[config.mk]
export PLATFORM = asap7
export DESIGN_NAME = btn_debounce_pulse
export DESIGN_NICKNAME = d
export VERILOG_FILES = /design/src/rtl/btn_debounce_pulse_pkg.sv /design/src/rtl/btn_debounce_pulse_sync_2ff.sv /design/src/rtl/btn_debounce_pulse.sv
export SDC_FILE = /design/constraint.sdc
export NUM_CORES = 1
export LEC_CHECK = 0
export ABC_AREA = 0
export ABC_CLOCK_PERIOD_IN_PS = 290
export BUFFER_PORTS_ARGS = -buffer_cell BUFx2_ASAP7_75t_R
export CAP_MARGIN = 30
export CELL_PAD_IN_SITES_DETAIL_PLACEMENT = 1
export CELL_PAD_IN_SITES_GLOBAL_PLACEMENT = 2
export CORE_MARGIN = 0.5
export CORE_UTILIZATION = 36
export CORNER = TC
export CTS_CLUSTER_SIZE = 12
export DETAILED_ROUTE_END_ITERATION = 8
export PLACE_DENSITY = 0.78
export SYNTH_ARGS = -nofsm -noshare
export SYNTH_HDL_FRONTEND = slang
export SYNTH_SLANG_ARGS = --single-unit
[constraint.sdc]
# times in ps, capacitances in fF
create_clock -name i_clk -period 290 [get_ports i_clk]
set_input_delay 43.5 -clock i_clk [delete_from_list [all_inputs] [get_ports i_clk]]
set_output_delay 43.5 -clock i_clk [all_outputs]
set_load 1 [all_outputs]
[src/rtl/btn_debounce_pulse_pkg.sv]
// btn_debounce_pulse_pkg: debounce state encodings shared by button and key blocks
package btn_debounce_pulse_pkg;
    typedef enum logic [1:0] {
        ST_IDLE        = 2'd0,
        ST_PRESS_CHK   = 2'd1,
        ST_HELD        = 2'd2,
        ST_RELEASE_CHK = 2'd3
    } btn_state_t;
endpackage

[src/rtl/btn_debounce_pulse_sync_2ff.sv]
// sync_2ff: two-flop synchroniser for an asynchronous pin, reset to a chosen idle level
module sync_2ff #(
    parameter logic RST_VAL = 1'b0
) (
    input  logic i_clk,
    input  logic i_rst,
    input  logic i_d,
    output logic o_q
);
    logic r_meta;
    always_ff @(posedge i_clk) begin
        if (i_rst) begin
            r_meta <= RST_VAL;
            o_q    <= RST_VAL;
        end else begin
            r_meta <= i_d;
            o_q    <= r_meta;
        end
    end
endmodule

[src/rtl/btn_debounce_pulse.sv]
// btn_debounce_pulse: debounces a push-button into a level plus press/release/long-press flags
// Long-press flag enabled by defining BTN_DEBOUNCE_LONGPRESS_EN.
module btn_debounce_pulse
    import btn_debounce_pulse_pkg::*;
#(
    parameter int DEBOUNCE_CYCLES = 240000,
    parameter bit ACTIVE_LOW      = 1'b1,
    parameter int LONG_CYCLES     = 24000000
) (
    input  logic i_clk,
    input  logic i_rst,
    input  logic i_btn,
    output logic o_level,
    output logic o_press_pulse,
    output logic o_release_pulse,
    output logic o_long_pulse
);
    localparam int CW = $clog2(DEBOUNCE_CYCLES);
    localparam logic [CW-1:0] C_TERM = CW'(DEBOUNCE_CYCLES - 1);

    if (DEBOUNCE_CYCLES < 2 || LONG_CYCLES < 2) begin : g_bad_param
        $error("btn_debounce_pulse: DEBOUNCE_CYCLES and LONG_CYCLES must be >= 2");
    end

    logic       w_sync;
    logic       w_sample;
    logic       w_accept_press;
    btn_state_t r_state;
    logic [CW-1:0] r_cnt;

    sync_2ff #(.RST_VAL(ACTIVE_LOW)) u_sync (
        .i_clk (i_clk),
        .i_rst (i_rst),
        .i_d   (i_btn),
        .o_q   (w_sync)
    );

    assign w_sample       = w_sync ^ ACTIVE_LOW;
    assign w_accept_press = (r_state == ST_PRESS_CHK) && w_sample && (r_cnt == C_TERM);

    always_ff @(posedge i_clk) begin
        if (i_rst) begin
            r_state         <= ST_IDLE;
            r_cnt           <= '0;
            o_level         <= 1'b0;
            o_press_pulse   <= 1'b0;
            o_release_pulse <= 1'b0;
        end else begin
            o_press_pulse   <= 1'b0;
            o_release_pulse <= 1'b0;
            case (r_state)
                ST_IDLE: if (w_sample) begin
                    r_state <= ST_PRESS_CHK;
                    r_cnt   <= '0;
                end
                ST_PRESS_CHK: if (!w_sample) begin
                    r_state <= ST_IDLE;
                end else if (r_cnt == C_TERM) begin
                    r_state       <= ST_HELD;
                    o_press_pulse <= 1'b1;
                    o_level       <= 1'b1;
                end else begin
                    r_cnt <= r_cnt + 1'b1;
                end
                ST_HELD: if (!w_sample) begin
                    r_state <= ST_RELEASE_CHK;
                    r_cnt   <= '0;
                end
                ST_RELEASE_CHK: if (w_sample) begin
                    r_state <= ST_HELD;
                end else if (r_cnt == C_TERM) begin
                    r_state         <= ST_IDLE;
                    o_release_pulse <= 1'b1;
                    o_level         <= 1'b0;
                end else begin
                    r_cnt <= r_cnt + 1'b1;
                end
            endcase
        end
    end

`ifdef BTN_DEBOUNCE_LONGPRESS_EN
    localparam int LW = $clog2(LONG_CYCLES);
    localparam logic [LW-1:0] L_TERM = LW'(LONG_CYCLES - 1);
    logic [LW-1:0] r_lcnt;

    // Saturating at L_TERM keeps the flag to one per accepted press; RELEASE_CHK holds the count.
    always_ff @(posedge i_clk) begin
        if (i_rst) begin
            r_lcnt       <= '0;
            o_long_pulse <= 1'b0;
        end else begin
            o_long_pulse <= 1'b0;
            if (w_accept_press) begin
                r_lcnt <= '0;
            end else if (r_state == ST_HELD && r_lcnt != L_TERM) begin
                r_lcnt       <= r_lcnt + 1'b1;
                o_long_pulse <= (r_lcnt == L_TERM - 1'b1);
            end
        end
    end
`else
    assign o_long_pulse = 1'b0;
`endif
endmodule

==> Implementation_results.wiki <==
{| class="wikitable"
! Metric !! Value
|-
| Switching fraction of total power || 22.7%
|-
| Placed cell count || between 200 and 250
|-
| Vertical die dimension || 8.10 um
|-
| Worst flop-to-flop path startpoint || r_cnt[3]
|-
| Min Tclk post-route || around 280 ps
|-
| Number of instances in the synthesized netlist || about 140
|-
| Total number of placement rows || 26
|-
| Count of nets after finishing || 165
|-
| Final Hold Fails || 0
|-
| Netlist area before placement || 18.1 sq um
|-
| RSZ-0062 raised after global routing || false
|-
| Internal portion of total power || roughly 0.13 mW
|-
| Number of antenna repair diodes || 0
|-
| Top-area cell type share of the netlist area || between 40 and 50%
|-
| Proportion of synthesized chip area in sequential cells || 40.2%
|-
| Count of vias placed by the detailed router || between 1k and 1.5k
|-
| Clock network fraction of design power || 32.5%
|-
| Area of the core region || roughly 49 sq um
|-
| Antenna-violating nets left || 0
|-
| Fraction of the cycle the final worst path needs || a little over nine tenths
|-
| Average instance area after synthesis || around 0.13 sq um
|-
| Ranking of synthesized cells by area || DFFHQNx1 40%, NAND2x1 5.3%, OR3x1 5.3%
|-
| WHS || 6.31 ps
|-
| Endpoints failing setup || 0
|-
| Req. time, crit path || 331 ps
|-
| Leak Pwr || between 15 and 20 nW
|-
| Number of max-capacitance violations reported || 0
|-
| Crit path DAT || 319 ps
|-
| DRT Pass-1 Iters || 2
|-
| Global routing usage summed across all routing layers || ~6.7%
|-
| Vias in the first global route || 1280
|-
| Worst Setup Start Kind || flip-flop
|-
| Total die area || ~66 sq um
|-
| Routed len/inst || approximately 1.6 um
|-
| Library cell occupying the most area in the post-synthesis netlist || DFFHQNx1
|-
| IO Count || 7
|-
| Worst Clk Skew || just over 6 ps
|-
| Min-delay worst type || in -> reg
|-
| Maximum clock insertion buffer count || 2
|-
| Clock root cell || BUFx2
|-
| Clock Latency Late Sink || between 50 and 60 ps
|-
| Synthesized Nets || approximately 140
|-
| Final setup TNS || 0 ps
|-
| First-pass GRT wire length || 552 um
|-
| Crit. End Element || flip-flop
|-
| Final weighted congestion in routability-driven placement || around 0.53
|-
| Psw || between 0.03 and 0.04 mW
|-
| Layout filler cell count || ~330
|-
| Worst VDD drop || between 0.0015 and 0.002 V
|-
| Overflow left after global routing || 0
|-
| Final max-slew violation count || 0
|-
| Launch point of the critical path || r_cnt[3]
|-
| Pin count of the biggest net entering global routing || 15
|-
| First DRT Iteration DRCs || 27
|-
| Level count of the clock H-tree || 1
|-
| Aggregate routed wire length || about 340 um
|-
| Clock transition at path regs || 44 ps
|-
| Run status || completed
|-
| Highest fanout seen on the critical path || 7
|-
| Count of state elements after synthesis || 25
|-
| Combinational share of power || around 8%
|-
| Share of total power in sequential cells || between 50% and 60%
|-
| Category of the critical setup timing path || reg -> reg
|-
| Horizontal die dimension || roughly 8 um
|-
| Unique cell type count in the Yosys netlist || 28
|-
| Fraction of layout cells with a size suffix above 1 || 31.1%
|-
| Area grow syn2layout || 19.5%
|-
| Number of design rule violations left after detail routing || 0
|-
| Starting density of the core || 36.8%
|-
| Peak Freq || between 3000 and 4000 MHz
|-
| Finished Layout Cells || approximately 210
|-
| Final standard cell utilization of the core || approximately 44%
|-
| CTS buffer count || 3
|-
| Total power per unit cell area || about 8000 nW/um^2
|-
| Half-perimeter wire length of the detailed placement result || approximately 250 um
|-
| Headroom to the max-slew limit || between 80% and 90%
|-
| Yosys warning count || 1
|-
| Transition at the pin with the smallest max-transition slack || a little under 60 ps
|-
| Clock tree from TritonCTS || done
|-
| Via-per-instance ratio || between 5 and 6
|-
| Launch point of the worst hold path || i_btn
|-
| Sinks on the clock net || 25
|-
| Buffers on Ports || 5
|}
[state kept, by name, indices dropped and copies added (netlist names)]
signal / flops
o_release_pulse: 1
o_press_pulse: 1
u_sync.r_meta: 1
u_sync.o_q: 1
r_state: 2
o_level: 1
r_cnt: 18
[power by group through the flow]
stage | logic, mW | registers, mW | clock network, mW
after floorplan | 0.0102 | 0.108 | 0
after global placement | 0.0122 | 0.108 | 0
after detailed placement | 0.0125 | 0.108 | 0
after CTS | 0.0130 | 0.104 | 0.0574
after global routing | 0.0142 | 0.104 | 0.0609
final | 0.0135 | 0.104 | 0.0563
[Yosys cell counts]
cell type and n:
AOI221x1 1, AOI211x1 1, OR3x2 1, DFFHQNx1 25, AO21x1 8, TIELOx1 1, BUFx6f 2, OR4x1 8
NAND3x2 1, AND4x1 1, OR3x1 11, AND3x2 2, XNOR2x2 2, OAI21x1 3, AND2x2 3, OA211x2 3
AOI21x1 6, INVx1 16, AND3x1 10, NOR3x1 2, NOR2x1 4, NAND2x1 11, XOR2x2 1, OR5x1 4
OA21x2 2, OR2x2 4, BUFx2 5, OA31x2 1
[critical path: stages (launching register included)]
cell and delay [ps]:
DFFHQNx1 66, OR5x1 64, OR3x2 50, OR3x1 43, OAI21x1 16, AND3x2 28
[final timing paths]
| kind | end | slack (ps) | depth (start not counted) |
|---|---|---|---|
| max | r_cnt[17] | 11 | 5 |
| min | u_sync.r_meta | 6 | 2 |
| max reg2reg | r_cnt[17] | 11 | 5 |
| min reg2reg | u_sync.o_q | 45 | 1 |
[logic make-up after synthesis]
logic type | Yosys count | synth area share, %
and+or+nand+nor | 62 | 33.4
AOI/OAI and AO/OA | 25 | 16.0
DFF | 25 | 40.2
buffers and inverters | 23 | 7.48
xor gates and xnor gates | 3 | 2.65
other | 1 | 0.241
[cells in the final DEF (no fill, tap or decap), drive strengths merged]
cell | Yosys | layout
OA211 | 3 | 3
DFFHQN | 25 | 25
BUF | 7 | 28
XNOR2 | 2 | 2
NOR2 | 4 | 4
AND4 | 1 | 1
OR3 | 12 | 12
AOI21 | 6 | 6
INV | 16 | 16
OA31 | 1 | 2
AND2 | 3 | 3
NAND3 | 1 | 1
AOI211 | 1 | 1
XOR2 | 1 | 1
AO21 | 8 | 8
AND3 | 12 | 12
NOR3 | 2 | 2
OR5 | 4 | 4
TIELO | 1 | 1
OR2 | 4 | 4
OA21 | 2 | 2
AOI221 | 1 | 1
OR4 | 8 | 8
NAND2 | 11 | 11
OAI21 | 3 | 3
[cell type report]
cell class / instances / area, sq um / area share, %
inverter: 16 / 0.700 / 3.23
timing repair buffer: 24 / 2.01 / 9.29
multi-input combinational: 91 / 9.68 / 44.7
clock buffer: 4 / 0.423 / 1.95
sequential: 25 / 7.29 / 33.6
tie: 1 / 0.0437 / 0.202
tap: 52 / 1.52 / 7.00
[metrics by stage]
step / setup slack [ps] / power [mW] / area [sq um]
after global placement: 1.94 / 0.121 / 20.5
after CTS: 0.139 / 0.174 / 21.2
after global routing: 6.11 / 0.179 / 21.7
after floorplan: 1.49 / 0.119 / 18.1
after detailed placement: -4.37 / 0.121 / 20.5
final: 11.4 / 0.173 / 21.7
[layer usage]
metal	share of wire [%]	global-route usage (%)	wire length [um]
M3	52	14.1	178
M6	0	0	0
M5	2.0	1.77	7
M7	0	0	0
M2	43	14.3	146
M4	2.9	2.13	10
[timing repair]
action / 4_1_cts / 5_1_grt
resized for setup: 0 / 1
pin swaps: 0 / 2
setup buffers: 3 / 2
endpoints found under the setup margin: 2 / 3
cloned: 0 / 1
hold buffers: 0 / 1
hold endpoints to repair: 0 / 1
Note: power is estimated with default switching activity, not from simulation.
